--- src/rtl/spi_reg_burst.sv ---
// SPI target giving a host burst read/write access to a register bank.
// Parametrised in word width, address width, SPI mode and address auto-increment.
module spi_reg_burst #(
    parameter int ADDR_W   = 7,
    parameter int REG_W    = 8,
    parameter int CPOL     = 0,
    parameter int CPHA     = 0,
    parameter int AUTO_INC = 1
) (
    input  logic              clk,
    input  logic              rstb,
    input  logic              ena,
    input  logic              spi_clk,
    input  logic              spi_cs_n,
    input  logic              spi_mosi,
    output logic              spi_miso,
    output logic [ADDR_W-1:0] reg_addr,
    input  logic [REG_W-1:0]  reg_data_i,
    output logic [REG_W-1:0]  reg_data_o,
    output logic              reg_wr,
    output logic              reg_rd,
    output logic              busy,
    input  logic [7:0]        status
);

    localparam int                CNT_W     = $clog2(REG_W);
    localparam logic              POL       = 1'(CPOL);
    localparam logic [CNT_W-1:0]  CMD_LAST  = CNT_W'(7);
    localparam logic [CNT_W-1:0]  WORD_LAST = CNT_W'(REG_W - 1);
    localparam logic [CNT_W-1:0]  CNT_ONE   = CNT_W'(1);
    localparam logic [ADDR_W-1:0] ADDR_STEP = ADDR_W'(AUTO_INC);

    typedef enum logic [1:0] {
        IDLE    = 2'd0,
        CMD     = 2'd1,
        WR_DATA = 2'd2,
        RD_DATA = 2'd3
    } state_t;

    state_t            state_q;
    state_t            state_d;

    logic [1:0]        sclk_sync;
    logic [1:0]        cs_sync;
    logic [1:0]        mosi_sync;
    logic              sclk_prev;
    logic              cs_prev;

    logic              sclk_n;
    logic              lead_edge;
    logic              trail_edge;
    logic              sample_edge;
    logic              change_edge;
    logic              sof;
    logic              eof;
    logic              start;

    logic [CNT_W-1:0]  bit_cnt;
    logic [CNT_W-1:0]  bit_last;
    logic [REG_W-1:0]  rx_sr;
    logic [REG_W-1:0]  tx_buf;
    logic              tx_seen;
    logic              unit_done;
    logic              wr_q;
    logic              ld_q;
    logic              cmd_rw;
    logic [ADDR_W-1:0] cmd_addr;

    // NOTE: sequential state uses non-blocking assignments so every flop
    // samples pre-edge values, independent of statement order.
    always_ff @(posedge clk or negedge rstb) begin
        if (!rstb) begin
            sclk_sync <= '0;
            cs_sync   <= '0;
            mosi_sync <= '0;
            sclk_prev <= 1'b0;
            cs_prev   <= 1'b0;
        end else if (ena) begin
            sclk_sync <= {sclk_sync[0], spi_clk};
            cs_sync   <= {cs_sync[0], spi_cs_n};
            mosi_sync <= {mosi_sync[0], spi_mosi};
            sclk_prev <= sclk_n;
            cs_prev   <= cs_sync[1];
        end
    end

    // Normalise polarity so the leading edge is always a rise of sclk_n.
    assign sclk_n      = sclk_sync[1] ^ POL;
    assign lead_edge   = sclk_n & ~sclk_prev & ~cs_sync[1];
    assign trail_edge  = ~sclk_n & sclk_prev & ~cs_sync[1];
    assign sample_edge = ((CPHA != 0) ? trail_edge : lead_edge) & (state_q != IDLE);
    assign change_edge = ((CPHA != 0) ? lead_edge : trail_edge) & (state_q != IDLE);
    assign sof         = cs_prev & ~cs_sync[1];
    assign eof         = ~cs_prev & cs_sync[1];
    assign start       = sof & (state_q == IDLE);

    assign bit_last    = (state_q == CMD) ? CMD_LAST : WORD_LAST;
    assign cmd_rw      = rx_sr[7];
    assign cmd_addr    = rx_sr[ADDR_W-1:0];

    always_ff @(posedge clk or negedge rstb) begin
        if (!rstb) begin
            state_q <= IDLE;
        end else if (ena) begin
            state_q <= state_d;
        end
    end

    // NOTE: next-state logic starts from a default so no path leaves
    // state_d unassigned, which would otherwise infer a latch.
    always_comb begin
        state_d = state_q;
        case (state_q)
            IDLE:    if (start)     state_d = CMD;
            CMD:     if (unit_done) state_d = cmd_rw ? WR_DATA : RD_DATA;
            default: ;
        endcase
        if (eof) state_d = IDLE;
    end

    always_comb begin
        busy     = (state_q != IDLE);
        reg_wr   = wr_q & ena;
        reg_rd   = ld_q & ena;
        spi_miso = tx_buf[REG_W-1];
    end

    // unit_done marks the clk after the last bit of a command byte or data word.
    always_ff @(posedge clk or negedge rstb) begin
        if (!rstb) begin
            rx_sr     <= '0;
            bit_cnt   <= '0;
            unit_done <= 1'b0;
        end else if (ena) begin
            if (sample_edge) rx_sr <= {rx_sr[REG_W-2:0], mosi_sync[1]};
            if (start) begin
                bit_cnt <= '0;
            end else if (sample_edge) begin
                bit_cnt <= (bit_cnt == bit_last) ? '0 : bit_cnt + CNT_ONE;
            end
            unit_done <= sample_edge && (bit_cnt == bit_last);
        end
    end

    always_ff @(posedge clk or negedge rstb) begin
        if (!rstb) begin
            reg_addr   <= '0;
            reg_data_o <= '0;
            wr_q       <= 1'b0;
            ld_q       <= 1'b0;
        end else if (ena) begin
            wr_q <= unit_done && (state_q == WR_DATA);
            ld_q <= unit_done && !eof
                    && (((state_q == CMD) && !cmd_rw) || (state_q == RD_DATA));
            if (unit_done && (state_q == WR_DATA)) reg_data_o <= rx_sr;
            // Address moves only after the write strobe so reg_addr is stable during it.
            if (unit_done && (state_q == CMD)) begin
                reg_addr <= cmd_addr;
            end else if (wr_q || (unit_done && (state_q == RD_DATA))) begin
                reg_addr <= reg_addr + ADDR_STEP;
            end
        end
    end

    // A fresh load keeps its MSB on the wire until the host has sampled it once.
    always_ff @(posedge clk or negedge rstb) begin
        if (!rstb) begin
            tx_buf  <= '0;
            tx_seen <= 1'b0;
        end else if (ena) begin
            if (start) begin
                tx_buf  <= REG_W'(status) << (REG_W - 8);
                tx_seen <= 1'b0;
            end else if (ld_q) begin
                tx_buf  <= reg_data_i;
                tx_seen <= 1'b0;
            end else begin
                if (change_edge && tx_seen) tx_buf <= tx_buf << 1;
                if (sample_edge) tx_seen <= 1'b1;
            end
        end
    end

endmodule

--- config.mk ---
export PLATFORM = asap7
export DESIGN_NAME = spi_reg_burst
export DESIGN_NICKNAME = d
export VERILOG_FILES = /design/src/rtl/spi_reg_burst.sv
export SDC_FILE = /design/constraint.sdc
export NUM_CORES = 1
export LEC_CHECK = 0
export BUFFER_PORTS_ARGS = -buffer_cell BUFx2_ASAP7_75t_R
export CAP_MARGIN = 20
export CELL_PAD_IN_SITES_DETAIL_PLACEMENT = 1
export CELL_PAD_IN_SITES_GLOBAL_PLACEMENT = 2
export CORE_UTILIZATION = 35
export CORNER = WC
export CTS_CLUSTER_SIZE = 30
export DETAILED_ROUTE_END_ITERATION = 6
export PLACE_DENSITY_LB_ADDON = 0.1
export SYNTH_ARGS = -nofsm -noshare
export SYNTH_HDL_FRONTEND = slang
export SYNTH_SLANG_ARGS = --single-unit
--- constraint.sdc ---
# times in ps, capacitances in fF
create_clock -name clk -period 500 [get_ports clk]
set_clock_uncertainty 5 [all_clocks]
set_input_delay 0 -clock clk [delete_from_list [all_inputs] [get_ports clk]]
set_output_delay 0 -clock clk [all_outputs]
set_load 0.5 [all_outputs]
Word-level counts from Yosys, hierarchy flattened
Cells that the tools add are included.

Bits in writable memories: 0. Output and inout bits: 19. Memories: 0. Bits in latches: 0. Word-level logic and storage cells: 80. Memory bits (read-only): 0. Bits in registers: 48. Input port bits: 22.

Equal/unequal tests: 6. $add $sub $neg: 2. Shifts and indexed selects: 0. Reductions and logical operators: 26. Bitwise logic cells: 15. Multiply operators: 0. $lt $le $gt $ge: 0. Multiplexer cells: 16. Divide/modulo/power cells: 0.

Operators by type and width (count): 8-bit two-way mux (3); 7-bit two-way mux (2); 2-bit AND reduction (6); 1-bit AND (11); 3-bit two-way mux (3); 3-bit nonzero test (3); 1-bit logical AND (8); 7-bit by 1-bit adder with 7-bit output (second input constant) (1); 2-bit two-way mux (3); 3-bit != test (second input constant) (2); 2-bit nonzero test (3); 2-bit == test (second input constant) (2); 1-bit two-way mux (4); 1-bit inverter (4); 2-bit one-hot mux with 2 select lines (1); 4-bit AND reduction (1); 3-bit by 1-bit adder with 3-bit output (second input constant) (1); 3-bit == test (second input constant) (1); 2-bit by 1-bit == test with 1-bit output (second input constant) (1); 1-bit zero test (2); 2-bit zero test (1); 1-bit logical OR (2).

Depth between registers and ports, before layout
Gate-level depths: netlist of the first run.

Word-level depth: 8. Depth in mapped cells: 8. Gate-level depth less buffers: 6.

Worst setup path before layout of the first run
OpenSTA, ideal clock, no wires.

Kind: register -> register. Start: register state_q[0]. End: register tx_buf[2]. Cell stages (with the launch flop): 7. Arrival: 373.1 ps. Period minus slack after synthesis: 412.1 ps. Path buffers: 1. Setup slack: 87.9 ps. Cells stage by stage: DFFASRHQNx1 -> AND2x4 -> OR5x1 -> AO31x2 -> BUFx12f -> NAND2x2 -> OA21x2.

Longest elaborated chain between the ends: 5. Elaborated cells between the ends (all ways): 8. Those cells by class: 1 x mux; 2 x bitwise; 5 x reduce/logical.

RTL lines: start: declaration (line 40) `state_t state_q;`; start signal: assignment (line 105) `state_q <= state_d;`; 2-bit nonzero test (line 92) `assign change_edge = ((CPHA != 0) ? lead_edge : trail_edge) & (state_q != IDLE);`; 1-bit AND (line 92); 1-bit logical AND (line 178) `if (change_edge && tx_seen) tx_buf <= tx_buf << 1;`; 3-bit nonzero test (no line); 2-bit AND reduction (no line); end signal: assignment (line 172) `tx_buf <= REG_W'(status) << (REG_W - 8);`; end signal: assignment (line 175) `tx_buf <= reg_data_i;`; end signal: assignment (line 178); end: declaration (line 61) `logic [REG_W-1:0] tx_buf;`.

Parallel ways exist; a longest one is shown, timed or not. A chain may end at the register's enable or synchronous reset.

Worst setup path in the final report of the first run
Start: register state_q[0]. End: register tx_buf[7].

Same word-level chain as after synthesis.

==> results of run 1 <==
-- area by class of cell --
| class | count | area, um2 | share of cell area [%] |
|---|---|---|---|
| sequential | 48 | 18.2 | 38.5 |
| multi-input combinational | 155 | 15.7 | 33.1 |
| timing repair buffer | 94 | 6.87 | 14.5 |
| tap | 74 | 2.16 | 4.56 |
| tie | 48 | 2.10 | 4.44 |
| inverter | 37 | 1.66 | 3.52 |
| clock buffer | 5 | 0.365 | 0.771 |
| clock inverter | 3 | 0.277 | 0.586 |
-- state kept, by name, summed over array words and instances, names as in the netlist, 2 cells and up --
register	flops
reg_addr	7
tx_buf	8
cs_sync	2
sclk_sync	2
state_q	2
bit_cnt	3
mosi_sync	2
reg_data_o	8
rx_sr	8
-- critical path, cell delays in order (launching register included) --
cell	delay, ps
DFFASRHQNx1_ASAP7_75t_R	130
AND2x4_ASAP7_75t_R	46
INVx4_ASAP7_75t_R	12
OR3x2_ASAP7_75t_R	72
OA211x2_ASAP7_75t_R	64
AO21x1_ASAP7_75t_R	35
BUFx2_ASAP7_75t_R	31
OAI21x1_ASAP7_75t_R	16
BUFx2_ASAP7_75t_R	33
-- cells in the final DEF, fill, tap and decap left out --
cell type / Yosys / layout
AND2x2_ASAP7_75t_R: 10 / 10
AND2x4_ASAP7_75t_R: 1 / 1
AND3x1_ASAP7_75t_R: 7 / 7
AND4x1_ASAP7_75t_R: 1 / 1
AND5x1_ASAP7_75t_R: 1 / 1
AO21x1_ASAP7_75t_R: 19 / 19
AO221x1_ASAP7_75t_R: 1 / 1
AO22x1_ASAP7_75t_R: 3 / 3
AO31x2_ASAP7_75t_R: 1 / 1
AO32x1_ASAP7_75t_R: 1 / 1
AOI21x1_ASAP7_75t_R: 12 / 12
AOI22x1_ASAP7_75t_R: 2 / 2
BUFx2_ASAP7_75t_R: 9 / 98
BUFx3_ASAP7_75t_R: 0 / 1
DFFASRHQNx1_ASAP7_75t_R: 48 / 48
INVx1_ASAP7_75t_R: 36 / 36
INVx3_ASAP7_75t_R: 0 / 1
INVx4_ASAP7_75t_R: 1 / 1
INVx5_ASAP7_75t_R: 0 / 2
NAND2x1_ASAP7_75t_R: 33 / 33
NAND2x2_ASAP7_75t_R: 1 / 1
NOR2x1_ASAP7_75t_R: 4 / 4
OA211x2_ASAP7_75t_R: 8 / 8
OA21x2_ASAP7_75t_R: 28 / 28
OAI21x1_ASAP7_75t_R: 7 / 7
OAI22x1_ASAP7_75t_R: 3 / 3
OR2x2_ASAP7_75t_R: 2 / 2
OR3x1_ASAP7_75t_R: 6 / 6
OR3x2_ASAP7_75t_R: 1 / 1
OR4x1_ASAP7_75t_R: 1 / 1
OR5x1_ASAP7_75t_R: 2 / 2
TIEHIx1_ASAP7_75t_R: 1 / 48
-- power breakdown --
part / internal [mW] / leakage, nW / switching [mW]
clock network: 0.0113 / 9.31 / 0.0314
logic: 0.0513 / 351 / 0.0353
registers: 0.100 / 116 / 0.0193
total: 0.163 / 476 / 0.0860
-- routing by layer --
layer  global-route usage, %  part of all wire, %  vias up  wire length, um
M7                         0                    0        -                0
M6                         0                    0        0                0
M5                      1.99                  3.3        0               26
M4                      1.87                  3.7       31               29
M3                      13.6                   48       73              380
M2                      15.8                   45     1556              350
M1                         -                    -     1065                -
-- cells by family after synthesis --
group	share of synthesized area [%]
other	0.119
AO/OA/AOI/OAI	25.4
AND/OR/NAND/NOR	17.4
flip-flops	49.7
buffers and inverters	7.44
-- worst min path at each step --
stage / startpoint / end / slack, ps / cells past startpoint
finish: ena / wr_q$_DFFE_PN0P_ / 5 / 5
global route: ena / wr_q$_DFFE_PN0P_ / 2 / 5
CTS: ena / wr_q$_DFFE_PN0P_ / 1 / 5
detailed placement: spi_mosi / mosi_sync[0]$_DFFE_PN0P_ / 30 / 2
global placement: spi_clk / sclk_sync[0]$_DFFE_PN0P_ / 30 / 2
floorplan: rstb / bit_cnt[0]$_DFFE_PN0P_ / -33 / 0
-- what timing repair did --
action	CTS	global route
endpoints found under the hold margin	56	0
setup endpoints to repair	0	0
hold buffers	48	0
==> insert_results.sql, run 1 <==
INSERT INTO impl_metrics (metric_group, metric, value, unit) VALUES
('timing', 'finalWorstSetupSlack', '28.4', 'ps'),
('drt', 'drt_iter0_markers', '58', ''),
('synthesis', 'synth.most_common_cell', 'DFFASRHQNx1_ASAP7_75t_R', ''),
('finish', 'number_of_standard_cells_in_the_final_layout_excluding_fillers', '464', ''),
('synthesis', 'synth_top_cell_by_area', 'DFFASRHQNx1_ASAP7_75t_R', ''),
('clock_network', 'cts_resized', '0', ''),
('die', 'chipWidth', '12.2', 'um'),
('grt', 'grtUsageTotal', '6.81', '%'),
('power_and_ir_drop', 'design_power_total', '0.249', 'mW'),
('job', 'cap_viol_max_count', '0', ''),
('finish', 'drive_above_1_share', '39.7', '%'),
('synthesis', 'synth_largest_type_area_fraction', '49.7', '%'),
('synthesis', 'synth_sequential_area_ratio', '49.7', '%'),
('synthesis', 'synth_area_per_cell', '0.145', 'um2'),
('worst_setup_path', 'cp-startpoint', 'state_q[0]$_DFFE_PN0P_', ''),
('finish', 'nNetsFinal', '411', ''),
('die', 'core-area', '101', 'um2'),
('grt', 'grt_max_degree', '37', ''),
('worst_setup_path', 'worst_setup_path_start_kind', 'flop', ''),
('die', 'dieHeight', '12.2', 'um'),
('worst_setup_path', 'cp-end-kind', 'flop', ''),
('worst_setup_path', 'crit_path_max_fanout', '9', ''),
('placement', 'numPortBuffers', '40', ''),
('grt', 'gr-total-overflow', '0', ''),
('timing', 'setup_tns_final', '0', 'ps'),
('run_status', 'result_of_the_run', 'complete, no violations', ''),
('die', 'starting_density_of_the_core', '36.1', '%'),
('die', 'area_of_the_die', '150', 'um2'),
('timing', 'worst_slew_margin_rel', '22.9', '%'),
('clock_network', 'cts_tree', 'done', ''),
('clock_network', 'cts_post_setup_buffers_inserted', '0', ''),
('clock_network', 'max-clock-path-buffers', '2', ''),
('synthesis', 'ys_ff_latch', '48', ''),
('synthesis', 'ys_warn_count', '1', ''),
('drt', 'detailed_routing_iterations_pass_1', '3', ''),
('timing', 'unrepaired_setup_endpoints_after_global_routing', 'no', ''),
('clock_network', 'cts_inserted_buffers', '5', ''),
('placement', 'preCtsSetupSlack', '78.0', 'ps'),
('synthesis', 'netlist_area', '36.6', 'um2'),
('finish', 'finalCoreUtilization', '46.6', '%'),
('drt', 'vias', '2725', ''),
('timing', 'fin_crit_sh', '94.3', '%'),
('timing', 'report.final.hold_viol_count', '0', ''),
('grt', 'grt_first_pass_wirelength', '1.31', 'mm'),
('timing', 'timing_worst_slew_pin_value', '247', 'ps'),
('synthesis', 'synthArstFlopShare', '100', '%'),
('placement', 'gp_congestion', '0.503', ''),
('worst_setup_path', 'ff2ff_setup_slack', '28', 'ps'),
('timing', 'report.final.setup_viol', '0', ''),
('timing', 'final_max_slew_viol_count', '0', ''),
('placement', 'detailedPlacementHpwl', '524', 'um'),
('worst_setup_path', 'timing.rr.start', 'state_q[0]$_DFFE_PN0P_', ''),
('clock_network', 'cts-root-buf', 'BUFx2_ASAP7_75t_R', ''),
('clock_network', 'ctsHtreeMaxLevel', '2', ''),
('finish', 'layout.filler_cells', '718', ''),
('worst_setup_path', 'r2r_cells', '8', ''),
('power_and_ir_drop', 'power_leakage', '476', 'nW'),
('power_and_ir_drop', 'p_per_area', '5270', 'nW/um2'),
('die', 'total_i_o_pin_count', '41', ''),
('synthesis', 'synth_area_leaders', 'DFFASRHQNx1_ASAP7_75t_R 50%, NAND2x1_ASAP7_75t_R 7.9%, OA21x2_ASAP7_75t_R 7.8%, AO21x1_ASAP7_75t_R 4.5%, INVx1_ASAP7_75t_R 4.3%', ''),
('worst_setup_path', 'required', '560', 'ps'),
('clock_network', 'cts.clk_slew.worst_paths', '77', 'ps'),
('synthesis', 'postSynth.topFlopCell', 'DFFASRHQNx1_ASAP7_75t_R', ''),
('synthesis', 'synth_common_cells', '48 x DFFASRHQNx1_ASAP7_75t_R, 36 x INVx1_ASAP7_75t_R, 33 x NAND2x1_ASAP7_75t_R', ''),
('power_and_ir_drop', 'power.ir.vdd_worst', '1.95', 'mV'),
('timing', 'hold-worst-slack', '4.63', 'ps'),
('finish', 'synthToLayoutAreaGrowth', '29.1', '%'),
('drt', 'drt-vias-per-instance', '5.87', ''),
('finish', 'fin_area', '47.3', 'um2'),
('timing', 'fmax', '2120', 'MHz'),
('drt', 'routed_wire_length', '786', 'um');
No activity file was read; power rests on OpenSTA's default activity.
==> inputs of run 2 (changes only) <==
--- a/config.mk
+++ b/config.mk
@@ -14,6 +14,7 @@
 export CTS_CLUSTER_SIZE = 30
 export DETAILED_ROUTE_END_ITERATION = 6
 export PLACE_DENSITY_LB_ADDON = 0.1
+export SKIP_CTS_REPAIR_TIMING = 1
 export SYNTH_ARGS = -nofsm -noshare
 export SYNTH_HDL_FRONTEND = slang
 export SYNTH_SLANG_ARGS = --single-unit
==> constraint.sdc (replaced) <==
# times in ps, capacitances in fF
create_clock -name clk -period 493 [get_ports clk]
set_clock_uncertainty 5 [all_clocks]
set_input_delay 0 -clock clk [delete_from_list [all_inputs] [get_ports clk]]
set_output_delay 0 -clock clk [all_outputs]
set_load 0.5 [all_outputs]
==> run 2 against run 1 <==
  * Final cell count did not move
  * Wire length decreased by 0.76%
  * Core utilization grew 0.072 points
  * Sequential share of layout area down 0.059 points
  * Clock power rose by 2%
  * Hold slack got worse by 0.57 ps
  * Critical endpoint unchanged
  * Largest cell class unchanged
  * Largest power group unchanged
  * Highest routed layer unchanged
==> insert_results.sql, run 2 (synthesized netlist as in run 1, its figures left out) <==
INSERT INTO impl_metrics (metric_group, metric, value, unit) VALUES
('run_status', 'result_of_the_run', 'complete, no violations', ''),
('power_and_ir_drop', 'power.share.switching', '34.5', '%'),
('grt', 'grt_max_degree', '38', ''),
('finish', 'synthToLayoutAreaGrowth', '29.3', '%'),
('drt', 'm4_length', '30', 'um'),
('die', 'area_of_the_die', '150', 'um2'),
('finish', 'finalCoreUtilization', '46.7', '%'),
('drt', 'wl_per_cell', '1.68', 'um'),
('clock_network', 'cts-root-buf', 'BUFx2_ASAP7_75t_R', ''),
('worst_setup_path', 'cp-end-kind', 'flop', ''),
('finish', 'nNetsFinal', '411', ''),
('clock_network', 'clk_latency', '90', 'ps'),
('power_and_ir_drop', 'reg_power_share', '47.9', '%'),
('clock_network', 'cts.clk_slew.worst_paths', '77', 'ps'),
('finish', 'layout.filler_cells', '718', ''),
('timing', 'period_minus_slack', '470', 'ps'),
('power_and_ir_drop', 'p_per_area', '5330', 'nW/um2'),
('timing', 'fmax', '2130', 'MHz'),
('die', 'starting_density_of_the_core', '36.1', '%'),
('worst_setup_path', 'timing.setup.critical_path_class', 'reg2reg', ''),
('drt', 'm3WireLength', '372', 'um'),
('placement', 'dpl_cell_area', '43.1', 'um2'),
('die', 'rows', '37', ''),
('worst_setup_path', 'crit_family', 'flip-flops', ''),
('timing', 'hold-worst-slack', '4.06', 'ps'),
('placement', 'gp_congestion', '0.503', ''),
('worst_setup_path', 'cp_slowest_cell', 'DFFASRHQNx1_ASAP7_75t_R', ''),
('placement', 'detailedPlacementHpwl', '524', 'um'),
('finish', 'biggestRegsByFlops', 'reg_data_o x8, rx_sr x8, tx_buf x8', ''),
('finish', 'fin_area', '47.4', 'um2'),
('grt', 'grtUsageTotal', '6.18', '%'),
('power_and_ir_drop', 'power.ir.vdd_worst', '1.97', 'mV'),
('clock_network', 'cts_sinks', '48', ''),
('timing', 'setup_tns_final', '0', 'ps'),
('grt', 'gr-total-overflow', '0', ''),
('finish', 'diodes', '0', ''),
('grt', 'grt_first_pass_wirelength', '1.19', 'mm'),
('hold_path', 'min_path_cells', '5', ''),
('clock_network', 'ctsHtreeMaxLevel', '2', ''),
('power_and_ir_drop', 'power_leakage', '478', 'nW'),
('power_and_ir_drop', 'netSwitchingPower', '0.0872', 'mW'),
('timing', 'worst_slew_margin_rel', '38.0', '%'),
('finish', 'drive_above_1_share', '39.7', '%'),
('timing', 'fin_crit_sh', '95.3', '%'),
('timing', 'report.final.hold_viol_count', '0', ''),
('die', 'chipWidth', '12.2', 'um'),
('job', 'cap_viol_max_count', '0', ''),
('worst_setup_path', 'crit_path_max_fanout', '9', ''),
('finish', 'number_of_standard_cells_in_the_final_layout_excluding_fillers', '464', ''),
('finish', 'layout.cells.most_common', 'BUFx2_ASAP7_75t_R', ''),
('worst_setup_path', 'r2r_cells', '8', ''),
('power_and_ir_drop', 'share_of_power_burned_in_combinational_logic', '34.9', '%'),
('die', 'dieHeight', '12.2', 'um'),
('worst_setup_path', 'critical_path_depth', '8', ''),
('clock_network', 'cts_inserted_buffers', '5', ''),
('drt', 'drt-vias-per-instance', '5.88', ''),
('worst_setup_path', 'critPathMaxStageDelay', '130', 'ps'),
('die', 'total_i_o_pin_count', '41', ''),
('power_and_ir_drop', 'fraction_of_power_consumed_by_the_clock_network', '17.2', '%'),
('timing', 'unrepaired_setup_endpoints_after_global_routing', 'no', ''),
('timing', 'final_max_slew_viol_count', '0', ''),
('drt', 'drcViolationCount', '0', ''),
('drt', 'route.layer.m2.wl', '349', 'um'),
('hold_path', 'hold_path.class', 'in2reg', ''),
('timing', 'report.final.setup_viol', '0', ''),
('worst_setup_path', 'critical_path.most_common_cell', 'BUFx2_ASAP7_75t_R', ''),
('placement', 'numPortBuffers', '40', ''),
('power_and_ir_drop', 'power.internal', '0.165', 'mW'),
('clock_network', 'max-clock-path-buffers', '2', ''),
('finish', 'commonest_non_fill_non_tap_cells_in_the_layout', '97 x BUFx2_ASAP7_75t_R, 48 x DFFASRHQNx1_ASAP7_75t_R, 48 x TIEHIx1_ASAP7_75t_R', ''),
('drt', 'drt_iter0_markers', '66', ''),
('timing', 'timing_worst_slew_pin_value', '198', 'ps'),
('drt', 'final_antenna_net_count', '0', ''),
('drt', 'vias', '2729', ''),
('grt', 'first_global_vias', '2470', ''),
('worst_setup_path', 'required', '553', 'ps'),
('worst_setup_path', 'path_buf_inv', '3', ''),
('worst_setup_path', 'worst_setup_path_start_kind', 'flop', ''),
('worst_setup_path', 'critical_path_arrival', '530', 'ps'),
('die', 'core-area', '101', 'um2'),
('placement', 'dp_cells', '408', ''),
('worst_setup_path', 'series_of_cell_instances_along_the_critical_path', 'AND2x4 -> INVx4 -> OR3x2 -> OA211x2 -> AO21x1 -> BUFx2 -> OAI21x1 -> BUFx2', ''),
('drt', 'detailed_routing_iterations_pass_1', '3', ''),
('drt', 'routed_wire_length', '780', 'um'),
('clock_network', 'cts_tree', 'done', '');
run 2: cell count changes in the layout (fill, tap and decap cells not counted):
cell	before	now
BUFx2_ASAP7_75t_R	98	97
BUFx6f_ASAP7_75t_R	0	1
run 2: metrics by stage:
stage                     setup WS [ps]  power, mW
after floorplan                    80.9      0.182
after global placement             78.0      0.198
after detailed placement           71.0      0.199
after CTS                          55.5      0.241
after global routing               12.9      0.264
final                              23.3      0.253
run 2: power by group through the flow:
stage	Combinational (mW)	Sequential [mW]	Clock, mW
after CTS	0.0757	0.121	0.0444
after detailed placement	0.0754	0.124	0
after global routing	0.0938	0.123	0.0471
after floorplan	0.0627	0.120	0
final	0.0882	0.121	0.0434
after global placement	0.0747	0.123	0
run 2: tightest hold or removal path, stage by stage:
cell	delay (ps)
BUFx2_ASAP7_75t_R	19
BUFx2_ASAP7_75t_R	23
BUFx2_ASAP7_75t_R	36
INVx1_ASAP7_75t_R	23
AO21x1_ASAP7_75t_R	33
run 2: final cells by class:
cell class                      count  area (um2)  share of cell area (%)
Sequential cell                    48        18.2                    38.4
Multi-Input combinational cell    155        15.7                    33.1
Timing Repair Buffer               94        6.94                    14.7
Tap cell                           74        2.16                    4.56
Tie cell                           48        2.10                    4.43
Inverter                           37        1.66                    3.51
Clock buffer                        5       0.365                   0.770
Clock inverter                      3       0.277                   0.585
run 2: routing by layer:
metal	up-vias	share of wire, %	global-route usage (%)
M7	-	0	0
M3	81	48	11.8
M5	0	3.6	1.99
M4	31	3.8	1.90
M1	1065	-	-
M2	1552	45	14.7
M6	0	0	0
run 2: final timing paths:
path                       slack [ps]                      to                   start
setup / recovery                   23   tx_buf[7]$_DFFE_PN0P_  state_q[0]$_DFFE_PN0P_
hold / removal                      4        wr_q$_DFFE_PN0P_                     ena
setup reg to reg                   23   tx_buf[7]$_DFFE_PN0P_  state_q[0]$_DFFE_PN0P_
hold reg to reg                    81     tx_seen$_DFFE_PN0P_     tx_seen$_DFFE_PN0P_
max in group asynchronous         410  bit_cnt[1]$_DFFE_PN0P_                    rstb
min in group asynchronous          20  cs_sync[0]$_DFFE_PN0P_                    rstb
==> inputs of run 3 (changes only) <==
--- a/config.mk
+++ b/config.mk
@@ -5,7 +5,6 @@
 export SDC_FILE = /design/constraint.sdc
 export NUM_CORES = 1
 export LEC_CHECK = 0
-export BUFFER_PORTS_ARGS = -buffer_cell BUFx2_ASAP7_75t_R
 export CAP_MARGIN = 20
 export CELL_PAD_IN_SITES_DETAIL_PLACEMENT = 1
 export CELL_PAD_IN_SITES_GLOBAL_PLACEMENT = 2
@@ -13,8 +12,10 @@
 export CORNER = WC
 export CTS_CLUSTER_SIZE = 30
 export DETAILED_ROUTE_END_ITERATION = 6
+export DONT_BUFFER_PORTS = 1
 export PLACE_DENSITY_LB_ADDON = 0.1
 export SKIP_CTS_REPAIR_TIMING = 1
 export SYNTH_ARGS = -nofsm -noshare
 export SYNTH_HDL_FRONTEND = slang
 export SYNTH_SLANG_ARGS = --single-unit
+export TNS_END_PERCENT = 100
==> run 3 against run 2 <==
  * Final area shrank 4.0%
  * Die area is the same
  * Count of clock-buffer cells in the layout grew 2
  * Core utilization shrank 1.9 points
  * Via count shrank 4.1%
  * Non-clock buffer count shrank 31
  * Largest cell class unchanged
==> insert_results.sql, run 3 (synthesized netlist as in run 1, its figures left out) <==
INSERT INTO impl_metrics (metric_group, metric, value, unit) VALUES
('timing', 'fmax', '2140', 'MHz'),
('clock_network', 'max-clock-path-buffers', '2', ''),
('worst_setup_path', 'series_of_cell_instances_along_the_critical_path', 'AND2x4 -> INVx4 -> OR3x2 -> OA211x2 -> AO21x1 -> BUFx2 -> OAI21x1 -> BUFx2', ''),
('worst_setup_path', 'critical_path.most_common_cell', 'BUFx2_ASAP7_75t_R', ''),
('worst_setup_path', 'worst_setup_path_start_kind', 'flop', ''),
('die', 'total_i_o_pin_count', '41', ''),
('power_and_ir_drop', 'power.share.switching', '32.5', '%'),
('power_and_ir_drop', 'p_per_area', '5730', 'nW/um2'),
('timing', 'report.final.setup_viol', '0', ''),
('clock_network', 'cts_inserted_buffers', '5', ''),
('timing', 'report.final.hold_viol_count', '0', ''),
('timing', 'unrepaired_setup_endpoints_after_global_routing', 'no', ''),
('power_and_ir_drop', 'share_of_power_burned_in_combinational_logic', '33.2', '%'),
('placement', 'gp_congestion', '0.508', ''),
('hold_path', 'hold_path.class', 'in2reg', ''),
('worst_setup_path', 'timing.rr.start', 'state_q[0]$_DFFE_PN0P_', ''),
('clock_network', 'cts_sinks', '48', ''),
('finish', 'diodes', '0', ''),
('worst_setup_path', 'cp-end-kind', 'flop', ''),
('worst_setup_path', 'critPathMaxStageDelay', '129', 'ps'),
('timing', 'timing_worst_slew_pin_value', '198', 'ps'),
('finish', 'fin_area', '45.4', 'um2'),
('timing', 'final_max_slew_viol_count', '0', ''),
('placement', 'numPortBuffers', '0', ''),
('drt', 'routed_wire_length', '752', 'um'),
('clock_network', 'ctsHtreeMaxLevel', '2', ''),
('worst_setup_path', 'required', '550', 'ps'),
('drt', 'drt-vias-per-instance', '6.04', ''),
('finish', 'drive_above_1_share', '34.5', '%'),
('worst_setup_path', 'r2r_cells', '8', ''),
('clock_network', 'clk_latency', '88', 'ps'),
('worst_setup_path', 'critical_path_arrival', '524', 'ps'),
('power_and_ir_drop', 'reg_power_share', '46.4', '%'),
('power_and_ir_drop', 'netSwitchingPower', '0.0847', 'mW'),
('grt', 'grt_max_degree', '49', ''),
('drt', 'drcViolationCount', '0', ''),
('power_and_ir_drop', 'power.ir.vdd_worst', '1.67', 'mV'),
('worst_setup_path', 'rr_endpoint', 'tx_buf[7]$_DFFE_PN0P_', ''),
('placement', 'detailedPlacementHpwl', '493', 'um'),
('worst_setup_path', 'timing.setup.critical_path_class', 'reg2reg', ''),
('grt', 'gr-total-overflow', '0', ''),
('finish', 'layout.filler_cells', '695', ''),
('finish', 'layout.cells.most_common', 'BUFx2_ASAP7_75t_R', ''),
('finish', 'commonest_non_fill_non_tap_cells_in_the_layout', '66 x BUFx2_ASAP7_75t_R, 48 x DFFASRHQNx1_ASAP7_75t_R, 48 x TIEHIx1_ASAP7_75t_R', ''),
('placement', 'dpl_cell_area', '40.1', 'um2'),
('worst_setup_path', 'crit_family', 'flip-flops', ''),
('run_status', 'result_of_the_run', 'complete, no violations', ''),
('drt', 'vias', '2617', ''),
('grt', 'first_global_vias', '2274', ''),
('drt', 'wl_per_cell', '1.74', 'um'),
('grt', 'grt_first_pass_wirelength', '1.14', 'mm'),
('drt', 'detailed_routing_iterations_pass_1', '3', ''),
('hold_path', 'worstHoldStart', 'reg_data_i[4]', ''),
('drt', 'final_antenna_net_count', '0', ''),
('worst_setup_path', 'path_buf_inv', '3', ''),
('die', 'starting_density_of_the_core', '36.1', '%'),
('power_and_ir_drop', 'fraction_of_power_consumed_by_the_clock_network', '20.4', '%'),
('clock_network', 'cts-root-buf', 'BUFx2_ASAP7_75t_R', ''),
('die', 'dieHeight', '12.2', 'um'),
('power_and_ir_drop', 'power.internal', '0.175', 'mW'),
('clock_network', 'cts_tree', 'done', ''),
('job', 'cap_viol_max_count', '0', ''),
('hold_path', 'min_delay_worst_endpoint', 'tx_buf[4]$_DFFE_PN0P_', ''),
('die', 'chipWidth', '12.2', 'um'),
('die', 'rows', '37', ''),
('grt', 'grtUsageTotal', '5.95', '%'),
('timing', 'worst_slew_margin_rel', '38.2', '%'),
('clock_network', 'cts.clk_slew.worst_paths', '71', 'ps'),
('worst_setup_path', 'ff2ff_setup_slack', '25', 'ps'),
('worst_setup_path', 'crit_path_max_fanout', '9', ''),
('drt', 'drt_iter0_markers', '36', ''),
('hold_path', 'min_path_cells', '6', ''),
('die', 'area_of_the_die', '150', 'um2'),
('finish', 'nNetsFinal', '380', ''),
('timing', 'fin_crit_sh', '94.9', '%'),
('finish', 'synthToLayoutAreaGrowth', '24.1', '%'),
('worst_setup_path', 'cp_slowest_cell', 'DFFASRHQNx1_ASAP7_75t_R', ''),
('timing', 'period_minus_slack', '468', 'ps'),
('timing', 'setup_tns_final', '0', 'ps'),
('power_and_ir_drop', 'power_leakage', '442', 'nW'),
('die', 'core-area', '101', 'um2'),
('finish', 'biggestRegsByFlops', 'reg_data_o x8, rx_sr x8, tx_buf x8', '');
## run 3: power groups by stage
stage | registers, mW | logic, mW | clock network [mW]
after floorplan | 0.120 | 0.0627 | 0
after global placement | 0.123 | 0.0645 | 0
after detailed placement | 0.123 | 0.0654 | 0
after CTS | 0.121 | 0.0654 | 0.0546
after global routing | 0.123 | 0.0916 | 0.0568
final | 0.121 | 0.0864 | 0.0532
## run 3: metal layers
metal | track usage, % | wire [um]
M5 | 1.80 | 29
M2 | 13.7 | 322
M3 | 11.6 | 364
M4 | 2.03 | 35
M6 | 0 | 0
M7 | 0 | 0
## run 3: how the worst max path moves through the flow
stage,start,to,slack [ps],depth (start not counted)
after floorplan,state_q[0]$_DFFE_PN0P_,tx_buf[2]$_DFFE_PN0P_,81,6
after global placement,state_q[0]$_DFFE_PN0P_,tx_buf[5]$_DFFE_PN0P_,76,6
after detailed placement,state_q[0]$_DFFE_PN0P_,tx_buf[4]$_DFFE_PN0P_,70,6
after CTS,state_q[0]$_DFFE_PN0P_,tx_buf[4]$_DFFE_PN0P_,56,6
after global routing,state_q[0]$_DFFE_PN0P_,tx_buf[7]$_DFFE_PN0P_,9,8
final,state_q[0]$_DFFE_PN0P_,tx_buf[7]$_DFFE_PN0P_,25,8
## run 3: area by class of cell
cell class                      instances  area (um2)  share of cell area [%]
Clock inverter                          1       0.102                   0.225
Clock buffer                            7       0.773                    1.70
Timing Repair Buffer                   63        4.80                    10.6
Tap cell                               74        2.16                    4.75
Tie cell                               48        2.10                    4.62
Sequential cell                        48        18.2                    40.0
Inverter                               37        1.66                    3.66
Multi-Input combinational cell        155        15.7                    34.5
## run 3: per-stage QoR
step	hold WS, ps	total power, mW	setup WS, ps	utilization [%]	cells
after global routing	5.59	0.271	9.35	44.8	433
final	11.5	0.260	25.2	44.8	433
after CTS	-142	0.241	55.6	40.4	375
after detailed placement	-31.3	0.188	70.5	39.6	367
after global placement	-31.6	0.188	75.5	39.6	367
after floorplan	-33.2	0.182	80.9	-	299
## run 3: worst min-delay path: cells and delay by family
family                 cells  cell delay [ps]
AOI/OAI and AO/OA          3               78
buffers and inverters      2               52
and+or+nand+nor            1                9
